**src/rtl/alu_div8_seq.sv**
```systemverilog
// alu_div8_seq - sequential restoring divider for the 8-bit ALU.
//
// Computes unsigned a / b, one trial subtraction per clock, with ready/valid
// handshakes on both the operand side and the result side.
//
// Ports:
//   clk          in   1      clock, all state changes on the rising edge
//   rst_n        in   1      synchronous active-low reset
//   start_valid  in   1      operands a, b are valid
//   start_ready  out  1      divider can accept operands (IDLE only)
//   a            in   WIDTH  dividend
//   b            in   WIDTH  divisor
//   res_valid    out  1      q and r are valid (DONE only)
//   res_ready    in   1      consumer accepts the result
//   q            out  WIDTH  quotient
//   r            out  WIDTH  remainder
//   busy         out  1      high in RUN and DONE
//   dz           out  1      divide-by-zero flag (only with DIV_BYZERO_EN)
//
// Build option:
//   DIV_BYZERO_EN  when defined, b == 0 bypasses the iterations, goes to DONE
//                  on the acceptance edge with q = all ones, r = a, dz = 1.
//                  When undefined there is no dz port and b == 0 runs the full
//                  iteration count, which naturally yields q = all ones, r = a.
module alu_div8_seq #(
    parameter int WIDTH = 8
) (
    input  logic             clk,
    input  logic             rst_n,
    input  logic             start_valid,
    output logic             start_ready,
    input  logic [WIDTH-1:0] a,
    input  logic [WIDTH-1:0] b,
    output logic             res_valid,
    input  logic             res_ready,
    output logic [WIDTH-1:0] q,
    output logic [WIDTH-1:0] r,
    output logic             busy
`ifdef DIV_BYZERO_EN
    ,
    output logic             dz
`endif
);

    localparam int CW = (WIDTH > 1) ? $clog2(WIDTH) : 1;

    typedef enum logic [1:0] {
        IDLE = 2'd0,
        RUN  = 2'd1,
        DONE = 2'd2
    } state_t;

    state_t           state, state_nxt;
    logic [WIDTH-1:0] d_reg;    // dividend shift register, holds q at the end
    logic [WIDTH-1:0] b_reg;    // latched divisor
    // The partial remainder is always < B after each iteration, so its
    // top (WIDTH) bit is always zero and is not stored.
    logic [WIDTH-1:0] p_reg;
    logic [CW-1:0]    cnt;

    logic [WIDTH:0]   s_val;    // shifted partial remainder
    logic [WIDTH-1:0] t_val;    // trial difference, low WIDTH bits
    logic [WIDTH:0]   bc;       // borrow chain, bc[0] is borrow-in
    logic             borrow;
    logic [WIDTH-1:0] p_nxt;
    logic [WIDTH-1:0] d_nxt;
    logic             accept;
    logic             zero_div;

    // Trial subtraction S - {0,B}: ripple borrow chain over the low WIDTH bits.
    // The subtrahend's top bit is zero, so the final stage only has to fold
    // S[WIDTH] into the borrow-out; its difference bit is never needed.
    always_comb begin
        s_val = {p_reg, d_reg[WIDTH-1]};
        t_val = '0;
        bc    = '0;
        for (int unsigned i = 0; i < WIDTH; i++) begin
            t_val[i] = s_val[i] ^ b_reg[i] ^ bc[i];
            bc[i+1]  = (~s_val[i] & b_reg[i]) | (~(s_val[i] ^ b_reg[i]) & bc[i]);
        end
        borrow = ~s_val[WIDTH] & bc[WIDTH];
        p_nxt  = borrow ? s_val[WIDTH-1:0] : t_val;
        d_nxt  = {d_reg[WIDTH-2:0], ~borrow};
    end

`ifdef DIV_BYZERO_EN
    assign zero_div = (b == '0);
`else
    assign zero_div = 1'b0;
`endif

    // State register
    always_ff @(posedge clk) begin
        if (!rst_n) begin
            state <= IDLE;
        end else begin
            state <= state_nxt;
        end
    end

    // Next state and handshake outputs
    always_comb begin
        state_nxt   = state;
        start_ready = 1'b0;
        res_valid   = 1'b0;
        busy        = 1'b0;
        accept      = 1'b0;
        unique case (state)
            IDLE: begin
                start_ready = 1'b1;
                accept      = start_valid;
                if (start_valid) begin
                    state_nxt = zero_div ? DONE : RUN;
                end
            end
            RUN: begin
                busy = 1'b1;
                if (cnt == '0) begin
                    state_nxt = DONE;
                end
            end
            DONE: begin
                busy      = 1'b1;
                res_valid = 1'b1;
                if (res_ready) begin
                    state_nxt = IDLE;
                end
            end
            default: begin
                state_nxt = IDLE;
            end
        endcase
    end

    // Datapath
    always_ff @(posedge clk) begin
        if (!rst_n) begin
            d_reg <= '0;
            b_reg <= '0;
            p_reg <= '0;
            cnt   <= '0;
            q     <= '0;
            r     <= '0;
`ifdef DIV_BYZERO_EN
            dz    <= 1'b0;
`endif
        end else begin
            unique case (state)
                IDLE: begin
                    if (accept) begin
                        d_reg <= a;
                        b_reg <= b;
                        p_reg <= '0;
                        cnt   <= CW'(WIDTH - 1);
`ifdef DIV_BYZERO_EN
                        if (zero_div) begin
                            q  <= '1;
                            r  <= a;
                            dz <= 1'b1;
                        end
`endif
                    end
                end
                RUN: begin
                    p_reg <= p_nxt;
                    d_reg <= d_nxt;
                    cnt   <= cnt - 1'b1;
                    if (cnt == '0) begin
                        q <= d_nxt;
                        r <= p_nxt;
                    end
                end
                DONE: begin
`ifdef DIV_BYZERO_EN
                    if (res_ready) begin
                        dz <= 1'b0;
                    end
`endif
                end
                default: begin
                end
            endcase
        end
    end

endmodule

```
**config.mk**
```make
export PLATFORM = ihp-sg13g2
export DESIGN_NAME = alu_div8_seq
export DESIGN_NICKNAME = d
export VERILOG_FILES = /design/src/rtl/alu_div8_seq.sv
export SDC_FILE = /design/constraint.sdc
export NUM_CORES = 1
export LEC_CHECK = 0
export ABC_CLOCK_PERIOD_IN_PS = 1400
export BUFFER_PORTS_ARGS = -buffer_cell sg13g2_buf_2
export CAP_MARGIN = 20
export CORE_MARGIN = 20
export CORE_UTILIZATION = 52
export DETAILED_ROUTE_END_ITERATION = 10
export GPL_TIMING_DRIVEN = 0
export PLACE_DENSITY = 0.89
export SETUP_SLACK_MARGIN = 0.1
export SLEW_MARGIN = 20
export SYNTH_ARGS = -nofsm -noshare
export SYNTH_HDL_FRONTEND = slang
export SYNTH_SLANG_ARGS = --single-unit
```
**constraint.sdc**
```tcl
create_clock -name clk -period 1.4 [get_ports clk]
set_input_delay 0.07 -clock clk [delete_from_list [all_inputs] [get_ports clk]]
set_output_delay 0.07 -clock clk [all_outputs]
set_load 0.005 [all_outputs]
```
Word-level counts from Yosys, hierarchy flattened
Cells that the tools add are included.

Register bits: 45. Output and inout port bits: 19.

$add $sub $neg: 1. Eq/ne operators: 6. Muxes and demuxes: 15. Bitwise logic cells: 55. Reduce and logical (&&, ||, !) cells: 8.

Operators by type and width (count): $pmux 8 s2 (2); $mux 8 (3); $not 1->1 (17); $and 1x1->1 (16); $xor 1x1->1 (15); $ne 2x2->1 const B (4); $or 1x1->1 (7); $mux 2 (3); $pmux 2 s3 (1); $pmux 3 s2 (1); $reduce_and 2->1 (3); $mux 1 (4); $logic_not 3->1 (1); $mux 3 (1); $reduce_and 3->1 (1); $sub 3x1->3 const B (1); $eq 2x1->1 const B (1); $eq 2x2->1 const B (1); $logic_not 2->1 (1); $reduce_bool 2->1 (1); $reduce_or 2->1 (1).

Depth between registers and ports, before layout
Gate-level depths: netlist of the first run.

Depth after elaboration: 19. Depth in mapped cells: 8. Gate-level depth less buffers: 7.

Least setup slack after synthesis of the first run
Ideal clock, no wire load.

Kind: reg-to-reg. From: register d_reg[7]. To: register p_reg[5]. Arrival: 1.183 ns. Slack: 0.096 ns. Cell stages (with the launch flop): 9. Cell sequence: dfrbpq_1 -> nand2b_1 -> a221oi_1 -> or4_1 -> buf_8 -> a21o_2 -> nand3b_1 -> a221oi_1 -> nand3b_1.

Cells in the longest elaborated chain, start to end: 19. Elaborated cells on any way between the ends: 20. Those cells by class: mux (2); bitwise (18).

RTL lines: from (decl) (line 54) `logic [WIDTH-1:0] d_reg;`; from (signal assigned) (line 166) `d_reg <= d_nxt;`; $not 1->1 (*) (line 79) `bc[i+1] = (~s_val[i] & b_reg[i]) | (~(s_val[i] ^ b_reg[i]) & bc[i]);`; $and 1x1->1 (*) (2 in series) (line 79); $or 1x1->1 (*) (line 79); $and 1x1->1 (*) (line 79); $or 1x1->1 (*) (line 79); $and 1x1->1 (*) (line 79); $or 1x1->1 (*) (line 79); $and 1x1->1 (*) (line 79); (+2 left out); $or 1x1->1 (line 79); $and 1x1->1 (line 79); $or 1x1->1 (line 79); $and 1x1->1 (line 79); $or 1x1->1 (line 79); $and 1x1->1 (line 81) `borrow = ~s_val[WIDTH] & bc[WIDTH];`; $mux 8 (*) (line 82) `p_nxt = borrow ? s_val[WIDTH-1:0] : t_val;`; $pmux 8 s2 (*) (line 148) `unique case (state)`; to (signal assigned) (line 165) `p_reg <= p_nxt;`; to (decl) (line 58) `logic [WIDTH-1:0] p_reg;`.

Every way passes the cells marked *; elsewhere a longest branch is shown, timed or not. A chain may end at the register's enable or synchronous reset.

Final worst setup path of the first run
Ends and elaborated chain as after synthesis.

==> impl_metrics.yaml, run 1 <==
outcome:
  outcome: "complete, but fails checks"
  failed_checks: "negative setup slack"
detailed_routing:
  route.detailed.vias_per_inst: 5.855
  totalWireLength_mm: 10.38
  final_antenna_net_count: 0
  metal3WireLength_mm: 4.082
  num_vias: 2617
  initial_drc_count: 161
  metal4WireLength_microns: 430
  highest_layer: "Metal4"
  drt-pass1-iter-count: 4
  post_drt_wl_per_cell_microns: 23.23
  wl_metal2_mm: 5.872
  drc: 0
run:
  cap_violations: 0
global_route:
  grt_antenna_before_repair: 0
  pin_count_of_the_biggest_net_entering_global_routing: 9
  first_global_vias: 2545
  grt-ovfl-total: 0
  global_route_wire_length_before_repair_mm: 16.06
  grt_usage_pct: 7.816
critical_path:
  ff2ff_path_depth: 8
  timing.critical_path.from: "d_reg[7]"
  cp_max_fo: 4
  cp_data_arrival_time_ps: 1540
  r2r_setup_slack_ps: -40
  timing.critical_path.to_type: "register"
  timing.setup.critical_path_class: "register to register"
  timing.rr.end: "p_reg[5]"
  timing.critical_path.from_type: "register"
  rr_startpoint: "d_reg[7]"
  worst_path_required_ps: 1510
  crit_path_end: "p_reg[5]"
finish:
  finish.net_count: 466
  areaGrowthSynthToFinish_pct: 27.71
  leading_cell_types_in_the_layout_fill_and_taps_excluded: "sg13g2_buf_1, sg13g2_tiehi, sg13g2_buf_2"
  post-route-util_pct: 70.03
  leading_cell_type_in_the_layout_fill_and_taps_excluded: "sg13g2_buf_1"
  register_area_sq_um: 2217
  area_used_by_multi_input_combinational_logic_sq_um: 2424
  filler_cell_count: 430
  drive_above_1_share_pct: 19.24
  post_layout_nonfiller_instances: 447
  diodes: 0
floorplanning:
  dieWidth_microns: 135.4
  start_util_pct: 54.84
  io-pin-count: 39
  core_region_area_sq_um: 8622
  nWellTaps: 0
  floorplan.die_area_sq_um: 18320
  rows: 24
  die_height_microns: 135.4
timing:
  timing.final.setup_violations: 4
  timing.final.max_slew_violations: 0
  clock.fmax_ghz: 0.6964
  rsz0062_at_grt: "yes"
  worst_clk_skew_ps: 4.717
  worst_path_setup_slack_after_routing_ps: -35.86
  timing_worst_slew_pin_value_ps: 306.0
  pins_over_their_fanout_limit: 0
  hold_ws_ps: 15.38
  number_of_failing_hold_endpoints_at_the_final_stage: 0
  final.min_clock_period_ps: 1436
  maxSlewHeadroom_pct: 87.80
  fin_crit_sh_pct: 102.6
clocking:
  h-tree-depth: 3
  clk_transition_reported_paths_ps: 50
  cts_max_path_buffers: 2
  cts_num_sinks: 45
  cts_tree: "done"
  clk_root_buffer_cell: "sg13g2_buf_4"
  clock_latency_ps: 230
  cts-buffers-inserted: 9
yosys:
  syn_area_per_cell_sq_um: 15.25
  ys_ff_latch: 45
  post_synth_num_cell_types: 33
  synth_area_sq_um: 4728
  syn_inst: 310
  ys.warnings.count: 1
  synth_seq_area_share_pct: 46.62
hold_path:
  hold_path_class: "input port to register"
placement:
  place.detailed.hpwl_mm: 7.361
  io_buffer_count: 37
  placedCellCount: 405
  gp_routability_congestion: 0.5171
power:
  power-per-cell-area_nw_per_um2: 513.6
  total_power_mw: 3.101
  p_leak_nw: 194.1
  ir_drop_mv: 6.334
## worst min path at each step
stage / startpoint / endpoint / slack [ps] / cells past startpoint
after floorplan: b[0] / b_reg[0] / 180 / 2
after global placement: b[4] / b_reg[4] / 240 / 3
after detailed placement: b[1] / b_reg[1] / 250 / 3
after CTS: b[6] / b_reg[6] / 4 / 3
after global routing: b[1] / b_reg[1] / 0.3 / 3
final: b[1] / b_reg[1] / 20 / 3
## Yosys cell counts, drive strengths merged
master | number | area, sq um
dfrbpq | 45 | 2204
nand2 | 37 | 268.5
a21oi | 36 | 332.0
nor2 | 30 | 217.7
o21ai | 24 | 217.7
nand2b | 20 | 186.9
nor3 | 20 | 196.0
buf | 15 | 132.5
nand3 | 10 | 90.72
nor2b | 10 | 90.72
mux2 | 8 | 147.0
inv | 7 | 38.10
a21o | 6 | 79.83
nor4 | 6 | 76.20
and2 | 5 | 45.36
or3 | 5 | 63.50
xnor2 | 5 | 72.58
a221oi | 4 | 58.06
nand3b | 4 | 50.80
nand4 | 4 | 43.55
xor2 | 3 | 43.55
a22oi | 2 | 21.70
or4 | 2 | 29.03
and4 | 1 | 14.52
tiehi | 1 | 7.258
## report_power, final
part           total, mW  switching, mW  internal (mW)
logic              0.644          0.347          0.296
clock network      0.532          0.289          0.243
registers           1.93         0.0572           1.87
## per-stage QoR
stage / area [sq um] / TNS, ps / worst slack [ps]
after floorplan: 5048 / 0 / 112.4
final: 6038 / -83.25 / -35.86
after CTS: 5920 / 0 / 63.66
after global routing: 6038 / -982.6 / -105.7
after global placement: 5383 / -20.67 / -13.11
after detailed placement: 5485 / -326.4 / -43.34
## logic make-up after synthesis
group	share of synthesized area, %
AOI/OAI and AO/OA	15.00
xor gates and xnor gates	2.456
buffers and inverters	3.607
DFF	46.62
muxes	3.108
other	0.1535
and+or+nand+nor	29.05
## layout make-up
type                    instances  area share, %
multi-input cells             242          40.14
inverters                       7         0.6611
repair buffers                 81          12.29
plain buffers                  15          2.344
clock inverters                 3         0.2704
clock buffers                   9          2.163
tie cells                      45          5.409
flip-flops and latches         45          36.72
## repair_timing
item	CTS	global route
hold buffers	0	1
endpoints found under the hold margin	0	1
setup buffers	20	9
pin swaps	20	15
setup endpoints to repair	24	32
resized for setup	27	7
## metal layers
| layer | global-route usage (%) | up-vias |
|---|---|---|
| Metal1 | - | 1344 |
| Metal2 | 21.34 | 1200 |
| Metal3 | 11.21 | 73 |
| Metal4 | 0 | 0 |
| Metal5 | 0 | - |
## worst max-delay path, cell delays in order, from the launching register on
cell             delay, ps
sg13g2_dfrbpq_2        190
sg13g2_nand2b_1         80
sg13g2_a221oi_1         90
sg13g2_buf_2           110
sg13g2_nor4_1          280
sg13g2_or3_1           200
sg13g2_o21ai_1         110
sg13g2_a221oi_1        160
sg13g2_nand3b_1        100
(Power assumes the default switching activity.)
==> run 2: changes to the inputs <==
--- a/config.mk
+++ b/config.mk
@@ -8,8 +8,8 @@
 export ABC_CLOCK_PERIOD_IN_PS = 1400
 export BUFFER_PORTS_ARGS = -buffer_cell sg13g2_buf_2
 export CAP_MARGIN = 20
-export CORE_MARGIN = 20
 export CORE_UTILIZATION = 52
+export CTS_CLUSTER_DIAMETER = 100
 export DETAILED_ROUTE_END_ITERATION = 10
 export GPL_TIMING_DRIVEN = 0
 export PLACE_DENSITY = 0.89
==> run 2 against run 1 <==
Compared with the run above:
- first-iteration DRC count rose by 7.5%
- sequential share of layout area fell by 1.1 points
- flip-flop and latch count did not move
- largest power group unchanged
- highest routed layer unchanged
- worst hold slack improved by 1.2 ps
- critical path depth rose by 1
- via count rose by 2.0%
- sequential power barely moved
- critical endpoint unchanged
- combinational power rose by 2%
- die area fell by 7.3%
- utilization rose by 2.3 points
- the run still ends with negative setup slack unresolved
- clock skew rose by 2.8 ps
- register-to-register slack got worse by 50 ps
- critical path type unchanged
==> impl_metrics.yaml, run 2 (synthesis gave the netlist of run 1 again) <==
critical_path:
  timing.setup.critical_path_class: "register to register"
  cp_max_fo: 4
  r2r_setup_slack_ps: -90
  rr_startpoint: "d_reg[7]"
  timing.critical_path.from: "d_reg[7]"
  cp_data_arrival_time_ps: 1600
  timing.critical_path.to_type: "register"
  worst_path_required_ps: 1510
  timing.critical_path.from_type: "register"
  timing.rr.end: "p_reg[5]"
  ff2ff_path_depth: 9
power:
  p_leak_nw: 189.9
  power-per-cell-area_nw_per_um2: 499.8
  ir_drop_mv: 6.486
hold_path:
  min_delay_worst_endpoint: "b_reg[2]"
  hold_path_class: "input port to register"
  hold_path.startpoint: "b[2]"
  min_delay_path_depth: 3
detailed_routing:
  drc: 0
  drt-pass1-iter-count: 4
  final_antenna_net_count: 0
  totalWireLength_mm: 10.20
  initial_drc_count: 173
  route.detailed.vias_per_inst: 5.804
  post_drt_wl_per_cell_microns: 22.18
  num_vias: 2670
timing:
  tns_ps: -171.9
  timing.final.setup_violations: 5
  worst_clk_skew_ps: 7.471
  final.min_clock_period_ps: 1486
  fin_crit_sh_pct: 106.1
  number_of_failing_hold_endpoints_at_the_final_stage: 0
  pins_over_their_fanout_limit: 0
  timing.final.max_slew_violations: 0
  worst_path_setup_slack_after_routing_ps: -85.97
  maxSlewHeadroom_pct: 87.82
  timing_worst_slew_pin_value_ps: 305.5
  rsz0062_at_grt: "yes"
  clock.fmax_ghz: 0.6730
global_route:
  global_route_wire_length_before_repair_mm: 15.86
  pin_count_of_the_biggest_net_entering_global_routing: 9
  first_global_vias: 2574
  grt_antenna_before_repair: 0
  grt-ovfl-total: 0
  grt_usage_pct: 8.203
finish:
  areaGrowthSynthToFinish_pct: 31.81
  leading_cell_types_in_the_layout_fill_and_taps_excluded: "sg13g2_buf_1, sg13g2_tiehi, sg13g2_buf_2"
  final_cell_area_sq_um: 6232
  drive_above_1_share_pct: 20.22
  leading_cell_type_in_the_layout_fill_and_taps_excluded: "sg13g2_buf_1"
  diodes: 0
  finish.net_count: 479
run:
  cap_violations: 0
floorplanning:
  dieWidth_microns: 130.4
  start_util_pct: 54.84
  die_height_microns: 130.4
  core_region_area_sq_um: 8622
  io-pin-count: 39
  rows: 24
  floorplan.die_area_sq_um: 16990
  nWellTaps: 0
clocking:
  clk_root_buffer_cell: "sg13g2_buf_4"
  clk_transition_reported_paths_ps: 50
  clock_latency_ps: 230
  cts_num_sinks: 45
  cts-buffers-inserted: 9
  h-tree-depth: 3
  cts_tree: "done"
  cts_max_path_buffers: 2
placement:
  io_buffer_count: 37
  place.detailed.hpwl_mm: 7.293
  placed_cell_area_sq_um: 5485
  gp_routability_congestion: 0.4916
  placement.setup.worst_slack_ps: -81.42
outcome:
  failed_checks: "negative setup slack"
  outcome: "complete, but fails checks"
-- run 2: worst max-delay path: stages (launching register included) --
cell,delay (ps)
sg13g2_dfrbpq_2,210
sg13g2_nand3b_1,90
sg13g2_buf_4,100
sg13g2_a21oi_2,50
sg13g2_buf_1,110
sg13g2_nor4_1,270
sg13g2_or3_1,190
sg13g2_o21ai_1,90
sg13g2_a221oi_1,170
sg13g2_nand3b_1,100
-- run 2: through the flow --
step                util (%)  cells  power [mW]  hold WS (ps)
global route           72.29    460       3.251         3.381
floorplan                  -    354       2.307         175.8
global placement       62.44    391       2.435         241.8
finish                 72.29    460       3.115         16.54
detailed placement     63.62    405       2.472         245.3
CTS                    69.51    446       3.070        0.1862
-- run 2: how the worst max path moves through the flow --
stage	to	slack [ps]	depth (start not counted)
2_1_floorplan	p_reg[5]	110	8
3_3_place_gp	r[3]	-10	8
3_5_place_dp	p_reg[5]	-80	8
4_1_cts	p_reg[4]	30	9
5_1_grt	p_reg[5]	-200	9
6_report	p_reg[5]	-90	9
-- run 2: what timing repair did --
| action | CTS | global route |
|---|---|---|
| pin swaps | 22 | 17 |
| hold buffers | 2 | 5 |
| endpoints found under the setup margin | 24 | 32 |
| endpoints found under the hold margin | 2 | 5 |
| setup buffers | 27 | 9 |
| resized for setup | 28 | 16 |
-- run 2: layer usage --
layer,GRT usage [%],vias up,wire (microns)
Metal1,-,1371,-
Metal2,21.81,1185,5448
Metal3,11.76,114,4030
Metal4,0.6303,0,723
Metal5,0,-,0
-- run 2: area by class of cell --
class                      instances  area, sq um
clock inverter                     3        16.33
buffer                            15        143.3
clock buffer                       9        130.6
multi-input combinational        242         2444
tie                               45        326.6
fill                             400         2390
sequential                        45         2219
inverter                           7        39.92
timing repair buffer              94        912.6
-- run 2: where the power goes --
part,internal [mW],switching (mW)
clock network,0.243,0.292
logic,0.311,0.343
registers,1.87,0.0572
==> run 3: changes to the inputs <==
--- a/config.mk
+++ b/config.mk
@@ -8,11 +8,11 @@
 export ABC_CLOCK_PERIOD_IN_PS = 1400
 export BUFFER_PORTS_ARGS = -buffer_cell sg13g2_buf_2
 export CAP_MARGIN = 20
-export CORE_UTILIZATION = 52
+export CORE_UTILIZATION = 37
 export CTS_CLUSTER_DIAMETER = 100
 export DETAILED_ROUTE_END_ITERATION = 10
 export GPL_TIMING_DRIVEN = 0
-export PLACE_DENSITY = 0.89
+export PLACE_DENSITY = 0.69
 export SETUP_SLACK_MARGIN = 0.1
 export SLEW_MARGIN = 20
 export SYNTH_ARGS = -nofsm -noshare
==> run 3 against run 2 <==
Compared with the run above:
- the flow still finishes with violations (negative setup slack)
- combinational power down 3.4%
- register-to-register slack better by 80 ps
- non-clock buffer count up 1
- flip-flop and latch count unchanged
- sequential share of layout area up 0.42 points
- worst hold slack worse by 8.1 ps
- design area down 1.3%
- critical path depth unchanged
- wire length up 0.17%
- setup slack better by 78 ps
- critical path type unchanged
- largest cell class unchanged
==> impl_metrics.yaml, run 3 (synthesis gave the netlist of run 1 again) <==
outcome:
  outcome: "complete, but fails checks"
  failed_checks: "negative setup slack"
global_route:
  grt-ovfl-total: 0
  grt_antenna_before_repair: 0
  grt_usage_pct: 6.559
  first_global_vias: 2620
  global_route_wire_length_before_repair_mm: 16.11
  pin_count_of_the_biggest_net_entering_global_routing: 9
clocking:
  cts_max_path_buffers: 2
  clk_transition_reported_paths_ps: 50
  cts_num_sinks: 45
  clock_latency_ps: 240
  clk_root_buffer_cell: "sg13g2_buf_4"
  h-tree-depth: 3
  cts-buffers-inserted: 9
  cts_tree: "done"
critical_path:
  r2r_setup_slack_ps: -8
  timing.critical_path.to_type: "register"
  ff2ff_path_depth: 9
  cp_max_fo: 7
  timing.rr.end: "r[4]"
  crit_slowest_cell: "sg13g2_or4_1"
  crit_chain: "nand2b_1, a221oi_1, buf_2, or4_1, buf_8, a21o_2, a22oi_1, xnor2_1, a21oi_1"
  kind_of_cell_adding_the_most_delay_to_the_critical_path: "compound AO/OA/AOI/OAI gates"
  cp_data_arrival_time_ps: 1520
  worst_path_required_ps: 1510
  cp_num_buf_inv: 2
  timing.critical_path.from_type: "register"
  timing.critical_path.slowest_cell_delay_ps: 210
  rr_startpoint: "d_reg[7]"
  timing.setup.critical_path_class: "register to register"
floorplanning:
  core_region_area_sq_um: 12310
  rows: 29
  io-pin-count: 39
  dieWidth_microns: 148.0
  floorplan.die_area_sq_um: 21920
  die_height_microns: 148.0
  nWellTaps: 0
  start_util_pct: 38.40
placement:
  placed_cell_area_sq_um: 5485
  io_buffer_count: 37
  placement.setup.worst_slack_ps: -75.36
  place.detailed.hpwl_mm: 7.477
  gp_routability_congestion: 0.4919
timing:
  number_of_failing_hold_endpoints_at_the_final_stage: 0
  rsz0062_at_grt: "yes"
  maxSlewHeadroom_pct: 88.04
  tns_ps: -14.96
  pins_over_their_fanout_limit: 0
  final.min_clock_period_ps: 1408
  timing_worst_slew_pin_value_ps: 300.0
  clock.fmax_ghz: 0.7101
  timing.final.max_slew_violations: 0
  worst_path_setup_slack_after_routing_ps: -8.177
  timing.final.setup_violations: 2
  worst_clk_skew_ps: 5.828
  fin_crit_sh_pct: 100.6
detailed_routing:
  totalWireLength_mm: 10.22
  final_antenna_net_count: 0
  post_drt_wl_per_cell_microns: 22.16
  drc: 0
  drt-pass1-iter-count: 4
  route.detailed.vias_per_inst: 5.538
  num_vias: 2553
  initial_drc_count: 159
finish:
  register_area_sq_um: 2215
  diodes: 0
  post-route-util_pct: 49.94
  leading_cell_types_in_the_layout_fill_and_taps_excluded: "sg13g2_buf_1, sg13g2_tiehi, sg13g2_buf_2"
  final_cell_area_sq_um: 6149
  leading_cell_type_in_the_layout_fill_and_taps_excluded: "sg13g2_buf_1"
  areaGrowthSynthToFinish_pct: 30.05
  area_used_by_multi_input_combinational_logic_sq_um: 2413
  drive_above_1_share_pct: 17.79
  filler_cell_count: 733
  finish.net_count: 480
power:
  ir_drop_mv: 4.978
  total_power_mw: 3.090
  p_leak_nw: 413.3
  power-per-cell-area_nw_per_um2: 502.5
hold_path:
  min_delay_worst_endpoint: "b_reg[2]"
  hold_path.startpoint: "b[2]"
  hold_path_class: "input port to register"
  min_delay_path_depth: 3
run:
  cap_violations: 0
## run 3: layer usage
metal	GRT usage (%)	vias to the layer above	wire length, microns
Metal5	0	-	0
Metal4	0.3580	0	607
Metal3	9.647	92	4022
Metal2	17.16	1090	5588
Metal1	-	1371	-
## run 3: final cells by class
type	count	area share (%)
Buffer	15	2.302
Clock inverter	3	0.2656
Inverter	7	0.6492
Timing Repair Buffer	95	14.07
Clock buffer	9	2.125
Sequential cell	45	36.03
Multi-Input combinational cell	242	39.24
Tie cell	45	5.311
## run 3: worst reg2reg max path: cells and delay by family, from the launching register on
kind,cells,stage delay (ps)
compound gates,4,460
xor+xnor,1,140
buf+inv,2,210
flops,1,190
simple gates,2,280
## run 3: what timing repair did
action	4_1_cts	5_1_grt
resized for setup	26	5
endpoints found under the hold margin	3	2
setup buffers	30	9
pin swaps	13	17
hold buffers	3	2
setup endpoints to repair	24	33
## run 3: where the power goes
group          switching, mW  total, mW  internal [mW]
clock                  0.294      0.537          0.243
combinational          0.338      0.632          0.294
sequential            0.0533       1.92           1.87
total                  0.686       3.09           2.40
## run 3: metrics by stage
| step | std cells | hold slack, ps |
|---|---|---|
| after floorplan | 354 | 175.8 |
| after global placement | 391 | 245.4 |
| after detailed placement | 405 | 249.0 |
| after CTS | 450 | 1.795 |
| after global routing | 461 | 4.940 |
| final | 461 | 8.463 |
## run 3: how the worst max path moves through the flow
stage / startpoint / slack, ps / cells past startpoint / end
6_report: d_reg[7] / -8 / 9 / r[4]
5_1_grt: d_reg[7] / -100 / 8 / p_reg[5]
2_1_floorplan: d_reg[7] / 110 / 8 / p_reg[5]
3_3_place_gp: d_reg[7] / -20 / 8 / r[3]
3_5_place_dp: d_reg[7] / -80 / 8 / r[2]
4_1_cts: p_reg[4] / 60 / 9 / r[4]
